[src/rtl/alu_sched_if.sv]
// Bundle between alu_sched and its surroundings: request channel, the shared ALU, and the tagged response channel.
// The scheduler uses the slave modport. Requesters, the ALU and the response consumer use the master modport.
interface alu_sched_if #(
  parameter int NUM_REQ = 2,
  parameter int DATA_W  = 32,
  parameter int OP_W    = 4,
  parameter int ID_W    = 2
);
  logic [NUM_REQ-1:0]        req_valid;
  logic [NUM_REQ-1:0]        req_ready;
  logic [NUM_REQ*DATA_W-1:0] req_src1;
  logic [NUM_REQ*DATA_W-1:0] req_src2;
  logic [NUM_REQ*OP_W-1:0]   req_op;
  logic                      alu_enable;
  logic [DATA_W-1:0]         alu_src1;
  logic [DATA_W-1:0]         alu_src2;
  logic [OP_W-1:0]           alu_op;
  logic [DATA_W-1:0]         alu_result;
  logic                      alu_overflow;
  logic                      resp_valid;
  logic                      resp_ready;
  logic [ID_W-1:0]           resp_id;
  logic [DATA_W-1:0]         resp_result;
  logic                      resp_overflow;
  logic                      resp_err;

  modport slave (
    input  req_valid, req_src1, req_src2, req_op, alu_result, alu_overflow, resp_ready,
    output req_ready, alu_enable, alu_src1, alu_src2, alu_op,
           resp_valid, resp_id, resp_result, resp_overflow, resp_err
  );

  modport master (
    output req_valid, req_src1, req_src2, req_op, alu_result, alu_overflow, resp_ready,
    input  req_ready, alu_enable, alu_src1, alu_src2, alu_op,
           resp_valid, resp_id, resp_result, resp_overflow, resp_err
  );
endinterface

[src/rtl/alu_sched.sv]
// Round-robin scheduler sharing one external ALU among NUM_REQ requesters (IDLE -> ISSUE -> RESP).
// Optional ALU_SCHED_OPCHECK_EN: ops above 4'b0101 are not issued and come back with resp_err=1.
//
// Handshakes: a transfer happens on a rising edge where valid && ready. Requesters hold valid and
// payload until ready. resp_id/result/overflow/err hold while resp_valid && !resp_ready.
module alu_sched #(
  parameter int NUM_REQ = 2,
  parameter int DATA_W  = 32,
  parameter int OP_W    = 4,
  parameter int ID_W    = 2
) (
  input  logic       clk,
  input  logic       rst_n,
  alu_sched_if.slave bus,
  output logic       busy,
  output logic [1:0] dbg_state
);

  typedef enum logic [1:0] {IDLE = 2'd0, ISSUE = 2'd1, RESP = 2'd2} state_t;

  state_t              state_q, state_d;
  logic [ID_W-1:0]     rr_ptr_q, id_q, win_id;
  logic [NUM_REQ-1:0]  win_onehot;
  logic                win_found, accept, op_illegal, err_q;
  logic [DATA_W-1:0]   win_src1, win_src2, src1_q, src2_q, result_q;
  logic [OP_W-1:0]     win_op, op_q;
  logic                ovf_q;

  // Search order is rr_ptr+1, rr_ptr+2, ... modulo NUM_REQ; the first valid requester wins.
  always_comb begin
    win_found  = 1'b0;
    win_id     = '0;
    win_onehot = '0;
    win_src1   = '0;
    win_src2   = '0;
    win_op     = '0;
    for (int k = 1; k <= NUM_REQ; k++) begin
      for (int i = 0; i < NUM_REQ; i++) begin
        if (!win_found && bus.req_valid[i] && ((int'(rr_ptr_q) + k) % NUM_REQ == i)) begin
          win_found     = 1'b1;
          win_id        = ID_W'(i);
          win_onehot[i] = 1'b1;
          win_src1      = bus.req_src1[i*DATA_W +: DATA_W];
          win_src2      = bus.req_src2[i*DATA_W +: DATA_W];
          win_op        = bus.req_op[i*OP_W +: OP_W];
        end
      end
    end
  end

`ifdef ALU_SCHED_OPCHECK_EN
  assign op_illegal = (win_op > OP_W'(5));
`else
  assign op_illegal = 1'b0;
`endif

  assign accept = (state_q == IDLE) && win_found;

  always_ff @(posedge clk or negedge rst_n) begin
    if (!rst_n) state_q <= IDLE;
    else        state_q <= state_d;
  end

  always_comb begin
    state_d = state_q;
    case (state_q)
      IDLE:    if (win_found) state_d = ISSUE;
      ISSUE:   state_d = RESP;
      RESP:    if (bus.resp_ready) state_d = IDLE;
      default: state_d = IDLE;
    endcase
  end

  // req_ready is gated by rst_n so every output reads 0 while reset is asserted.
  always_comb begin
    bus.req_ready  = (rst_n && state_q == IDLE) ? win_onehot : '0;
    bus.alu_enable = (state_q == ISSUE) && !err_q;
    bus.resp_valid = (state_q == RESP);
    busy           = (state_q != IDLE);
    dbg_state      = state_q;
  end

  always_ff @(posedge clk or negedge rst_n) begin
    if (!rst_n) begin
      rr_ptr_q <= ID_W'(NUM_REQ - 1);
      id_q     <= '0;
      src1_q   <= '0;
      src2_q   <= '0;
      op_q     <= '0;
      err_q    <= 1'b0;
      result_q <= '0;
      ovf_q    <= 1'b0;
    end else begin
      if (accept) begin
        rr_ptr_q <= win_id;
        id_q     <= win_id;
        src1_q   <= win_src1;
        src2_q   <= win_src2;
        op_q     <= win_op;
        err_q    <= op_illegal;
      end
      if (state_q == ISSUE) begin
        result_q <= err_q ? '0 : bus.alu_result;
        ovf_q    <= err_q ? 1'b0 : bus.alu_overflow;
      end
    end
  end

  // The operand latches drive the ALU directly, so they hold their values outside ISSUE.
  assign bus.alu_src1      = src1_q;
  assign bus.alu_src2      = src2_q;
  assign bus.alu_op        = op_q;
  assign bus.resp_id       = id_q;
  assign bus.resp_result   = result_q;
  assign bus.resp_overflow = ovf_q;
  assign bus.resp_err      = err_q;

endmodule

[src/flat_wrapper.sv]
// flat-port wrapper written by rule: the top's interface ports become plain ports
module alu_sched_flat 
#(
  parameter int NUM_REQ = 2,
  parameter int DATA_W  = 32,
  parameter int OP_W    = 4,
  parameter int ID_W    = 2
)
  (clk, rst_n, busy, dbg_state, bus_req_valid, bus_req_src1, bus_req_src2, bus_req_op, bus_alu_result, bus_alu_overflow, bus_resp_ready, bus_req_ready, bus_alu_enable, bus_alu_src1, bus_alu_src2, bus_alu_op, bus_resp_valid, bus_resp_id, bus_resp_result, bus_resp_overflow, bus_resp_err);
  alu_sched_if #(.NUM_REQ(NUM_REQ), .DATA_W(DATA_W), .OP_W(OP_W), .ID_W(ID_W)) bus_i ();
  input  logic clk;
  input  logic rst_n;
  output logic busy;
  output logic [1:0] dbg_state;
  input wire logic [$bits(bus_i.req_valid)-1:0] bus_req_valid;
  input wire logic [$bits(bus_i.req_src1)-1:0] bus_req_src1;
  input wire logic [$bits(bus_i.req_src2)-1:0] bus_req_src2;
  input wire logic [$bits(bus_i.req_op)-1:0] bus_req_op;
  input wire logic [$bits(bus_i.alu_result)-1:0] bus_alu_result;
  input wire logic [$bits(bus_i.alu_overflow)-1:0] bus_alu_overflow;
  input wire logic [$bits(bus_i.resp_ready)-1:0] bus_resp_ready;
  output wire logic [$bits(bus_i.req_ready)-1:0] bus_req_ready;
  output wire logic [$bits(bus_i.alu_enable)-1:0] bus_alu_enable;
  output wire logic [$bits(bus_i.alu_src1)-1:0] bus_alu_src1;
  output wire logic [$bits(bus_i.alu_src2)-1:0] bus_alu_src2;
  output wire logic [$bits(bus_i.alu_op)-1:0] bus_alu_op;
  output wire logic [$bits(bus_i.resp_valid)-1:0] bus_resp_valid;
  output wire logic [$bits(bus_i.resp_id)-1:0] bus_resp_id;
  output wire logic [$bits(bus_i.resp_result)-1:0] bus_resp_result;
  output wire logic [$bits(bus_i.resp_overflow)-1:0] bus_resp_overflow;
  output wire logic [$bits(bus_i.resp_err)-1:0] bus_resp_err;
  assign bus_i.req_valid = bus_req_valid;
  assign bus_i.req_src1 = bus_req_src1;
  assign bus_i.req_src2 = bus_req_src2;
  assign bus_i.req_op = bus_req_op;
  assign bus_i.alu_result = bus_alu_result;
  assign bus_i.alu_overflow = bus_alu_overflow;
  assign bus_i.resp_ready = bus_resp_ready;
  assign bus_req_ready = bus_i.req_ready;
  assign bus_alu_enable = bus_i.alu_enable;
  assign bus_alu_src1 = bus_i.alu_src1;
  assign bus_alu_src2 = bus_i.alu_src2;
  assign bus_alu_op = bus_i.alu_op;
  assign bus_resp_valid = bus_i.resp_valid;
  assign bus_resp_id = bus_i.resp_id;
  assign bus_resp_result = bus_i.resp_result;
  assign bus_resp_overflow = bus_i.resp_overflow;
  assign bus_resp_err = bus_i.resp_err;
  alu_sched #(.NUM_REQ(NUM_REQ), .DATA_W(DATA_W), .OP_W(OP_W), .ID_W(ID_W)) u_core (.clk(clk), .rst_n(rst_n), .bus(bus_i), .busy(busy), .dbg_state(dbg_state));
endmodule
[config.mk]
export PLATFORM = ihp-sg13g2
export DESIGN_NAME = alu_sched_flat
export DESIGN_NICKNAME = d
export VERILOG_FILES = /design/src/rtl/alu_sched_if.sv /design/src/rtl/alu_sched.sv /design/src/flat_wrapper.sv
export SDC_FILE = /design/constraint.sdc
export NUM_CORES = 1
export LEC_CHECK = 0
export ABC_AREA = 1
export BUFFER_PORTS_ARGS = -buffer_cell sg13g2_buf_2
export CAP_MARGIN = 15
export CORE_MARGIN = 25
export CORE_UTILIZATION = 49
export CTS_CLUSTER_SIZE = 6
export DETAILED_ROUTE_END_ITERATION = 8
export PLACE_DENSITY = 0.83
export SLEW_MARGIN = 20
export SYNTH_ARGS = -nofsm -noshare
export SYNTH_HDL_FRONTEND = slang
export SYNTH_SLANG_ARGS = --single-unit
[constraint.sdc]
create_clock -name clk -period 0.9 [get_ports clk]
set_input_delay 0.09 -clock clk [delete_from_list [all_inputs] [get_ports clk]]
set_output_delay 0.09 -clock clk [all_outputs]
set_load 0.02 [all_outputs]
==> summary.txt, run 1 <==
Critical path
  • Worst setup SP type: register
  • Crit. End Element: output port
  • Critical path required time: 810 ps
  • Critical-path maximum fanout: 6
  • Worst Path Arrival: 920 ps
  • Critical path class: register to output port

Yosys
  • Synth Cell Area: 9930 sq um
  • Top cell type's share of synthesized area: 0.518
  • Yosys Warn Count: 1
  • Synth area leaders: dfrbpq_1 52%, nand2_1 9.4%, nand3_1 9.1%, mux2_1 6.0%, buf_8 4.5%
  • Cells after Synth: 607
  • Synth Register Bits: 105
  • Synth area leader: dfrbpq_1
  • Avg Cell Area, Syn: 16.4 sq um
  • Sequential share of the synthesized area: 0.518
  • Post-synth cell types: 21

Layout
  • Footprint of the multi-input gates: 3920 sq um
  • Flip-flop and latch area: 5150 sq um
  • Ant diodes: 0
  • # fillers: 670
  • Final instance area: 16100 sq um
  • Area growth syn-to-layout: 62.6%
  • Nets: 1232
  • Share of cells above drive strength 1: 0.460
  • Final Util: 0.815

Die
  • Die area: 37000 sq um
  • Chip width: 192 microns
  • I/O pins: 285
  • # Taps: 0
  • Rows: 37
  • Initial core utilization: 0.501
  • Core Area: 19800 sq um
  • Chip Height: 192 microns

Timing
  • RSZ-0062 raised after global routing: true
  • Max Fclk: 0.994 GHz
  • Max-fanout violation count: 1
  • Fin crit share: 1.12
  • Setup violations, final: 97
  • Smallest setup slack after layout: -106 ps
  • Worst clock skew: 7.88 ps
  • Fin. Hold Viols: 0
  • Worst-Margin Slew: 214 ps
  • Crit path time final: 1010 ps
  • Slew Limit Fails: 0
  • Slew margin rel.: 0.915

Min path
  • Hold Crit Class: input pin to register

Flow run
  • Max-Cap Viols: 0

CTS
  • Total CTS buffers: 17
  • Clock Path Buffers: 2
  • Clock transition at path regs: 30 ps
  • H-tree Lvls: 4
  • Clock Latency Late Sink: 300 ps
  • TritonCTS clock tree: done
  • Clock Tree Root: buf_8
  • # clock sinks: 105

Placement
  • Placed Area: 13000 sq um
  • Post-DP HPWL: 23.8 mm
  • Placer Congestion: 0.612
  • PortBufs: 282

Global routing
  • Initial antenna violation count: 0
  • Global route overflow: 0
  • Largest net degree at the start of global routing: 17
  • Global-route wire length before repair: 49.6 mm
  • GRT Total Usage: 0.123
  • Vias in the first global route: 6100

Route
  • Post-route DRC: 0
  • Post-DR wirelength/cell: 33.9 microns
  • DR vias: 6141
  • Initial drt markers: 533
  • Drt pass-1 iters: 4
  • Detail Route Antenna Nets: 0
  • Vias per inst: 5.78
  • Total Wirelength: 36.0 mm

Status
  • Failing checks: max-fanout violations, negative setup slack
  • Status: finished, violations left

Power and ir drop
  • PwrDens: 1600 nW/um^2
  • Leakage power: 424 nW
  • Peak supply drop: 17.7 mV
## path summary, 6_finish.rpt
kind / end / startpoint / cells after the start / slack (ps)
worst max-delay path: busy / u_core.dbg_state[0] / 6 / -110
worst min-delay path: u_core.bus.alu_src1[23] / bus_req_src1[55] / 3 / 9
min in group asynchronous: u_core.bus.alu_op[2] / rst_n / 1 / 70
worst max register to register: u_core.bus.alu_src1[24] / u_core.dbg_state[0] / 8 / -90
max in group asynchronous: u_core.bus.alu_src1[17] / rst_n / 4 / 310
worst min register to register: u_core.bus.alu_src2[22] / u_core.bus.alu_src2[22] / 2 / 290
## layer usage
layer   part of all wire  wire length (microns)  vias to the layer above  GRT usage
Metal1                 -                      -                     2941          -
Metal2              0.55                  19700                     2886      0.332
Metal3              0.40                  14300                      308      0.175
Metal4             0.055                   1970                        6    0.00462
Metal5           0.00050                     18                        -          0
## layout make-up
| type | count | area share |
|---|---|---|
| timing repair buffer | 478 | 0.366 |
| sequential | 105 | 0.319 |
| tie | 2 | 0.000899 |
| clock buffer | 17 | 0.0464 |
| clock inverter | 7 | 0.00236 |
| inverter | 63 | 0.0227 |
| multi-input combinational | 391 | 0.243 |
## layout by cell type (no fill, tap or decap)
cell	instances
nand3_1	100
nand2b_1	2
buf_8	35
dfrbpq_2	2
dlygate4sd3_1	78
mux2_1	33
dfrbpq_1	103
buf_4	13
nor3_2	15
inv_4	1
inv_1	65
a21oi_1	30
nand2_1	82
nor2_2	4
inv_8	1
nor2_1	27
inv_2	3
buf_1	36
buf_16	30
tielo	2
nand2_2	80
nor2b_2	1
buf_2	303
nor3_1	15
a21o_1	1
a21oi_2	1
## kinds of logic after synthesis
group           count (synthesis)  share of synthesized area
simple gates                  326                      0.282
buf+inv                       110                      0.109
flops                         105                      0.518
mux                            33                     0.0603
compound gates                 32                     0.0296
other cells                     1                   0.000731
## worst max-delay path, cell delays in order (launching register included)
cell and delay [ps]:
dfrbpq_2 190, nor2_2 100, inv_4 40, buf_8 80
buf_8 70, buf_16 70, buf_16 70
## Yosys cell counts, drive strengths merged
| cell type | number |
|---|---|
| nand3 | 100 |
| inv | 63 |
| nor2b | 1 |
| nand2 | 162 |
| tielo | 1 |
| dfrbpq | 105 |
| a21o | 1 |
| nor3 | 30 |
| a21oi | 31 |
| nor2 | 31 |
| buf | 47 |
| mux2 | 33 |
| nand2b | 2 |
## timing repair
action | CTS | global route
pin swaps | 26 | 14
hold buffers | 76 | 2
hold endpoints to repair | 68 | 2
gates resized for setup | 86 | 33
setup buffers | 16 | 11
endpoints found under the setup margin | 78 | 90
## sequential cells by signal, indices dropped and copies added, names as in the netlist
name / count
u_core.bus.alu_src1: 32
u_core.bus.resp_id: 1
u_core.dbg_state: 2
u_core.bus.resp_result: 32
u_core.bus.alu_src2: 32
u_core.rr_ptr_q: 1
u_core.bus.alu_op: 4
u_core.bus.resp_overflow: 1
## power breakdown
part / internal, W / switching, W / total (W)
Clock: 0.00268 / 0.00147 / 0.00415
Sequential: 0.00944 / 0.000873 / 0.0103
Combinational: 0.00562 / 0.00571 / 0.0113
## stage by stage
stage	power, W	TNS (ps)	setup WS (ps)	cells	hold slack, ps
floorplan	0.0152	-76.7	-38.3	608	186
global placement	0.0187	-668	-53.9	932	257
detailed placement	0.0190	-1600	-138	935	258
CTS	0.0247	-2110	-103	1050	0.0185
global route	0.0268	-7190	-165	1063	2.98
finish	0.0258	-2950	-106	1063	8.90
(Power assumes the default switching activity.)
==> run 2: changes to the inputs <==
--- a/config.mk
+++ b/config.mk
@@ -9,10 +9,10 @@
 export BUFFER_PORTS_ARGS = -buffer_cell sg13g2_buf_2
 export CAP_MARGIN = 15
 export CORE_MARGIN = 25
-export CORE_UTILIZATION = 49
+export CORE_UTILIZATION = 44
 export CTS_CLUSTER_SIZE = 6
 export DETAILED_ROUTE_END_ITERATION = 8
-export PLACE_DENSITY = 0.83
+export PLACE_DENSITY = 0.79
 export SLEW_MARGIN = 20
 export SYNTH_ARGS = -nofsm -noshare
 export SYNTH_HDL_FRONTEND = slang
==> constraint.sdc (replaced) <==
create_clock -name clk -period 0.8 [get_ports clk]
set_input_delay 0.08 -clock clk [delete_from_list [all_inputs] [get_ports clk]]
set_output_delay 0.08 -clock clk [all_outputs]
set_load 0.02 [all_outputs]
==> run 2 against run 1 <==
Compared with the run above: the flow still finishes with violations (max-fanout violations, negative setup slack); sequential share of layout area down 2.0 points; sequential cell count unchanged; clock skew down 5.1 ps; sequential power up 12%; combinational power up 25%; setup slack worse by 180 ps; count of clock-buffer cells in the layout unchanged; highest routed layer unchanged.
==> summary.txt, run 2 (synthesis gave the netlist of run 1 again) <==
Status
  • Status: finished, violations left (unchanged)
  • Failing checks: max-fanout violations, negative setup slack (unchanged)

Layout
  • Footprint of the multi-input gates: 3830 sq um (was 3920 sq um)
  • Final Util: 0.780 (was 0.815)
  • Share of cells above drive strength 1: 0.435 (was 0.460)
  • Area growth syn-to-layout: 73.4% (was 62.6%)
  • Commonest non-fill, non-tap cell in the layout: buf_2 (unchanged)
  • # fillers: 818 (was 670)
  • Flip-flop and latch area: 5150 sq um (about the same)
  • Post-Layout Cell Count: 1124 (was 1063)
  • Ant diodes: 0 (unchanged)
  • Commonest non-fill, non-tap cells in the layout: 307 x buf_2, 107 x nand2_1, 102 x dfrbpq_1 (was 303 x buf_2, 103 x dfrbpq_1, 100 x nand3_1)
  • Final instance area: 17200 sq um (was 16100 sq um)
  • Nets: 1293 (was 1232)

Timing
  • Smallest setup slack after layout: -287 ps (was -106 ps)
  • Max Fclk: 0.920 GHz
  • Worst-Margin Slew: 174 ps (was 214 ps)
  • Setup violations, final: 111 (was 97)
  • Fin. Hold Viols: 0 (unchanged)
  • Worst clock skew: 2.78 ps (was 7.88 ps)
  • WHS: 20.6 ps (was 8.90 ps)
  • RSZ-0062 raised after global routing: true (unchanged)
  • Slew margin rel.: 0.930 (was 0.915)
  • Crit path time final: 1090 ps
  • Max-fanout violation count: 1 (unchanged)
  • Fin crit share: 1.36
  • Slew Limit Fails: 0 (unchanged)

Placement
  • Placed instance count: 976 (was 935)
  • Post-DP HPWL: 23.9 mm (was 23.8 mm)
  • Placed Area: 13400 sq um (was 13000 sq um)
  • Placer Congestion: 0.620 (was 0.612)
  • PortBufs: 282 (unchanged)

Global routing
  • GRT Total Usage: 0.118 (was 0.123)
  • Vias in the first global route: 6248 (was 6100)
  • Global-route wire length before repair: 51.7 mm (was 49.6 mm)
  • Initial antenna violation count: 0 (unchanged)
  • Global route overflow: 0 (unchanged)
  • Largest net degree at the start of global routing: 17 (unchanged)

Route
  • Initial drt markers: 435 (was 533)
  • Vias per inst: 5.58 (was 5.78)
  • DR vias: 6267 (was 6141)
  • Drt pass-1 iters: 5 (was 4)
  • Detail Route Antenna Nets: 0 (unchanged)
  • Metal4 WL: 2.55 mm (was 1.97 mm)
  • Post-route DRC: 0 (unchanged)
  • Metal2 Wirelength: 20.3 mm (was 19.7 mm)
  • Metal3 routed WL: 14.0 mm (was 14.3 mm)
  • Post-DR wirelength/cell: 32.9 microns (was 33.9 microns)
  • Total Wirelength: 36.9 mm (was 36.0 mm)

Critical path
  • Worst r2r src: u_core.dbg_state[1] (was u_core.dbg_state[0])
  • Crit path largest cell delay: 190 ps (about the same)
  • Worst setup SP type: register (unchanged)
  • Critical-path maximum fanout: 8 (was 6)
  • Crit. End Element: register (was output port)
  • Crit path launch: u_core.dbg_state[1] (was u_core.dbg_state[0])
  • Worst path cell trace: nor2_2, buf_8, inv_8, buf_8, buf_16, buf_1, nor2_2, buf_8, buf_8, nand2_2, nand2_1 (was nor2_2, inv_4, buf_8, buf_8, buf_16, buf_16)
  • Critical path required time: 970 ps (was 810 ps)
  • Critical path class: register to register (was register to output port)
  • Cell mode on critical path: buf_8
  • Worst Path Arrival: 1260 ps (was 920 ps)
  • Crit path to: u_core.bus.alu_src1[24] (was busy)
  • RR Endpoint: u_core.bus.alu_src1[24] (unchanged)
  • Reg2Reg Setup Slack: -290 ps (was -90 ps)
  • CP max-delay cell: dfrbpq_2 (unchanged)
  • Worst r2r path cells: 11 (was 8)

Power and ir drop
  • Leakage power: 519 nW (was 424 nW)
  • PwrDens: 1760 nW/um^2 (was 1600 nW/um^2)
  • Peak supply drop: 21.8 mV (was 17.7 mV)

CTS
  • # clock sinks: 105 (unchanged)
  • Clock Path Buffers: 2 (unchanged)
  • Clock Tree Root: buf_8 (unchanged)
  • Clock transition at path regs: 30 ps (about the same)
  • H-tree Lvls: 4 (unchanged)
  • Clock Latency Late Sink: 300 ps (about the same)
  • TritonCTS clock tree: done (unchanged)
  • Total CTS buffers: 17 (unchanged)

Min path
  • Hold Crit Class: input pin to register (unchanged)
  • Hold Startpoint: bus_req_src2[42] (was bus_req_src1[55])

Die
  • Core Area: 22100 sq um (was 19800 sq um)
  • Die area: 40100 sq um (was 37000 sq um)
  • Rows: 39 (was 37)
  • Chip Height: 200 microns (was 192 microns)
  • # Taps: 0 (unchanged)
  • I/O pins: 285 (unchanged)
  • Chip width: 200 microns (was 192 microns)
  • Initial core utilization: 0.450 (was 0.501)

Flow run
  • Max-Cap Viols: 0 (unchanged)
## run 2: how the worst min path moves through the flow
stage                                         end  cells after the start
final                     u_core.bus.alu_src2[10]                      3
after global routing      u_core.bus.alu_src2[10]                      3
after CTS                 u_core.bus.alu_src2[10]                      3
after detailed placement  u_core.bus.alu_src1[30]                      3
after global placement    u_core.bus.alu_src1[30]                      3
after floorplan              u_core.bus.alu_op[0]                      0
## run 2: stage by stage
stage / total power (W) / setup WS [ps] / setup TNS, ps
finish: 0.0304 / -287 / -19300
global route: 0.0316 / -355 / -24700
CTS: 0.0293 / -294 / -17650
detailed placement: 0.0217 / -181 / -7630
global placement: 0.0215 / -93.8 / -5770
floorplan: 0.0174 / -13.6 / -878
## run 2: critical path: cells and delay by family, from the launching register on
kind,cells,cell delay (ps)
buffers and inverters,7,530
AND/OR/NAND/NOR,4,250
flip-flops,1,190
## run 2: timing repair
action	CTS	global route
resized for setup	109	39
pin swaps	21	33
setup endpoints to repair	109	111
setup buffers	32	7
hold endpoints to repair	80	0
gates cloned	0	0
hold buffers	98	0
## run 2: final cells by class
| cell class | instances | area share |
|---|---|---|
| repair buffers | 539 | 0.410 |
| flip-flops and latches | 105 | 0.299 |
| clock inverters | 7 | 0.00221 |
| clock buffers | 17 | 0.0435 |
| tie cells | 2 | 0.000843 |
| multi-input cells | 391 | 0.223 |
| inverters | 63 | 0.0217 |
## run 2: report_power, final
group	switching, W	internal [W]	total (W)
combinational	0.00662	0.00753	0.0141
clock	0.00166	0.00302	0.00468
sequential	0.000928	0.0106	0.0115
## run 2: metal layers
layer	vias up	part of all wire	GRT usage
Metal1	3071	-	-
Metal2	2897	0.55	0.324
Metal3	282	0.38	0.159
Metal4	17	0.069	0.00930
Metal5	-	0.0016	0.000177
==> run 3: changes to the inputs <==
--- a/config.mk
+++ b/config.mk
@@ -6,14 +6,13 @@
 export NUM_CORES = 1
 export LEC_CHECK = 0
 export ABC_AREA = 1
-export BUFFER_PORTS_ARGS = -buffer_cell sg13g2_buf_2
+export BUFFER_PORTS_ARGS = -buffer_cell sg13g2_buf_1
 export CAP_MARGIN = 15
 export CORE_MARGIN = 25
 export CORE_UTILIZATION = 44
 export CTS_CLUSTER_SIZE = 6
 export DETAILED_ROUTE_END_ITERATION = 8
 export PLACE_DENSITY = 0.79
-export SLEW_MARGIN = 20
 export SYNTH_ARGS = -nofsm -noshare
 export SYNTH_HDL_FRONTEND = slang
 export SYNTH_SLANG_ARGS = --single-unit
==> constraint.sdc (replaced) <==
create_clock -name clk -period 0.8 [get_ports clk]
set_input_delay 0.24 -clock clk [delete_from_list [all_inputs] [get_ports clk]]
set_output_delay 0.24 -clock clk [all_outputs]
set_load 0.02 [all_outputs]
==> run 3 against run 2 <==
Compared with the run above: the run still ends with max-fanout violations, negative setup slack unresolved; design area fell by 0.31%; via count grew 0.24%; sequential power grew 9%; final cell count down 1.9%; critical path type is now register to output port; clock skew up 2.6 ps; core utilization shrank 0.24 points.
==> summary.txt, run 3 (synthesis gave the netlist of run 1 again) <==
Critical path
  • Worst setup SP type: register (unchanged)
  • Worst Path Arrival: 890 ps (was 1260 ps)
  • Critical path class: register to output port (was register to register)
  • Critical path required time: 560 ps (was 970 ps)
  • Crit. End Element: output port (was register)
  • Critical-path maximum fanout: 3 (was 8)

Die
  • Chip Height: 200 microns (unchanged)
  • Initial core utilization: 0.450 (unchanged)
  • # Taps: 0 (unchanged)
  • I/O pins: 285 (unchanged)
  • Rows: 39 (unchanged)
  • Die area: 40100 sq um (unchanged)
  • Core Area: 22100 sq um (unchanged)
  • Chip width: 200 microns (unchanged)

Global routing
  • Vias in the first global route: 6034 (was 6248)
  • Largest net degree at the start of global routing: 17 (unchanged)
  • Initial antenna violation count: 0 (unchanged)
  • Global-route wire length before repair: 49.9 mm (was 51.7 mm)
  • Global route overflow: 0 (unchanged)
  • GRT Total Usage: 0.116 (was 0.118)

Power and ir drop
  • Leakage power: 528 nW (was 519 nW)
  • PwrDens: 1970 nW/um^2 (was 1760 nW/um^2)
  • Peak supply drop: 47.3 mV (was 21.8 mV)

CTS
  • CTS Hold Bufs: 0 (was 98)
  • Clock Tree Root: buf_8 (unchanged)
  • Clock Latency Late Sink: 300 ps (about the same)
  • # clock sinks: 105 (unchanged)
  • TritonCTS clock tree: done (unchanged)
  • H-tree Lvls: 4 (unchanged)
  • Total CTS buffers: 17 (unchanged)
  • Clock Path Buffers: 2 (unchanged)
  • Clock transition at path regs: 30 ps (about the same)

Layout
  • Commonest non-fill, non-tap cells in the layout: 310 x buf_1, 156 x buf_8, 105 x dfrbpq_2 (was 307 x buf_2, 107 x nand2_1, 102 x dfrbpq_1)
  • Area growth syn-to-layout: 72.9% (was 73.4%)
  • Share of cells above drive strength 1: 0.388 (was 0.435)
  • Nets: 1264 (was 1293)
  • Ant diodes: 0 (unchanged)
  • Commonest non-fill, non-tap cell in the layout: buf_1 (was buf_2)
  • # fillers: 800 (was 818)
  • Final instance area: 17200 sq um (about the same)

Route
  • Initial drt markers: 630 (was 435)
  • Vias per inst: 5.70 (was 5.58)
  • Post-DR wirelength/cell: 33.6 microns (was 32.9 microns)
  • Drt pass-1 iters: 5 (unchanged)
  • Detail Route Antenna Nets: 0 (unchanged)
  • Total Wirelength: 37.1 mm (was 36.9 mm)
  • Post-route DRC: 0 (unchanged)
  • DR vias: 6282 (was 6267)

Timing
  • Crit path time final: 1130 ps (was 1090 ps)
  • Fin crit share: 1.41 (was 1.36)
  • Setup violations, final: 210 (was 111)
  • Fin. Hold Viols: 0 (unchanged)
  • Smallest setup slack after layout: -327 ps (was -287 ps)
  • RSZ-0062 raised after global routing: true (unchanged)
  • Slew Limit Fails: 0 (unchanged)
  • Max Fclk: 0.887 GHz (was 0.920 GHz)
  • Worst clock skew: 5.39 ps (was 2.78 ps)
  • Slew margin rel.: 0.924 (was 0.930)
  • Worst-Margin Slew: 191 ps (was 174 ps)
  • WHS: 112 ps (was 20.6 ps)
  • Max-fanout violation count: 1 (unchanged)

Placement
  • Post-DP HPWL: 24.5 mm (was 23.9 mm)
  • Placer Congestion: 0.635 (was 0.620)
  • Placed Area: 13300 sq um (was 13400 sq um)
  • PortBufs: 282 (unchanged)

Flow run
  • Max-Cap Viols: 0 (unchanged)

Status
  • Failing checks: max-fanout violations, negative setup slack (unchanged)
  • Status: finished, violations left (unchanged)

Min path
  • Hold Crit Class: input pin to register (unchanged)
## run 3: area by class of cell
cell class	instances	area, sq um	area share
Tie cell	2	14.5	0.000845
Sequential cell	105	5330	0.311
Clock buffer	25	807	0.0470
Clock inverter	7	38.1	0.00222
Timing Repair Buffer	510	6690	0.390
Inverter	63	390	0.0227
Multi-Input combinational cell	391	3900	0.227
## run 3: path summary, 6_finish.rpt
path,from,end,slack (ps),cells after the start
setup reg to reg,u_core.dbg_state[1],u_core.bus.alu_src2[10],-300,8
hold / removal,bus_req_src1[60],u_core.bus.alu_src1[28],110,3
hold reg to reg,u_core.bus.alu_src2[17],u_core.bus.alu_src2[17],310,2
setup / recovery,u_core.rr_ptr_q[0],bus_req_ready[0],-330,5
min in group asynchronous,rst_n,u_core.bus.alu_src1[15],450,2
max in group asynchronous,rst_n,u_core.bus.resp_result[5],100,3
## run 3: power breakdown
group          internal, W  switching, W
combinational      0.00964       0.00696
sequential          0.0111       0.00140
clock              0.00313       0.00169
total               0.0239        0.0101
## run 3: per-layer routing
layer | share of wire | track usage | wire, microns
Metal2 | 0.55 | 0.318 | 20400
Metal3 | 0.37 | 0.154 | 13700
Metal4 | 0.077 | 0.0113 | 2870
Metal5 | 0.0023 | 0.000531 | 85
## run 3: critical path, stage by stage, from the launching register on
cell and delay, ps:
dfrbpq_2 190, buf_1 70, nand2_2 40, nand2_2 80, nor3_2 90, buf_2 120
## run 3: metrics by stage
stage | TNS (ps) | power (W) | utilization | instances | setup slack, ps
after floorplan | -1920 | 0.0178 | - | 608 | -156
after global placement | -27420 | 0.0215 | 0.603 | 973 | -252
after detailed placement | -30140 | 0.0218 | 0.603 | 974 | -407
after CTS | -27350 | 0.0326 | 0.761 | 1066 | -347
after global routing | -35880 | 0.0352 | 0.778 | 1103 | -398
final | -25120 | 0.0339 | 0.778 | 1103 | -327
## run 3: timing repair
| action | in CTS | in global routing |
|---|---|---|
| endpoints found under the setup margin | 213 | 214 |
| pin swaps | 3 | 2 |
| setup buffers | 66 | 40 |
| gates resized for setup | 369 | 18 |
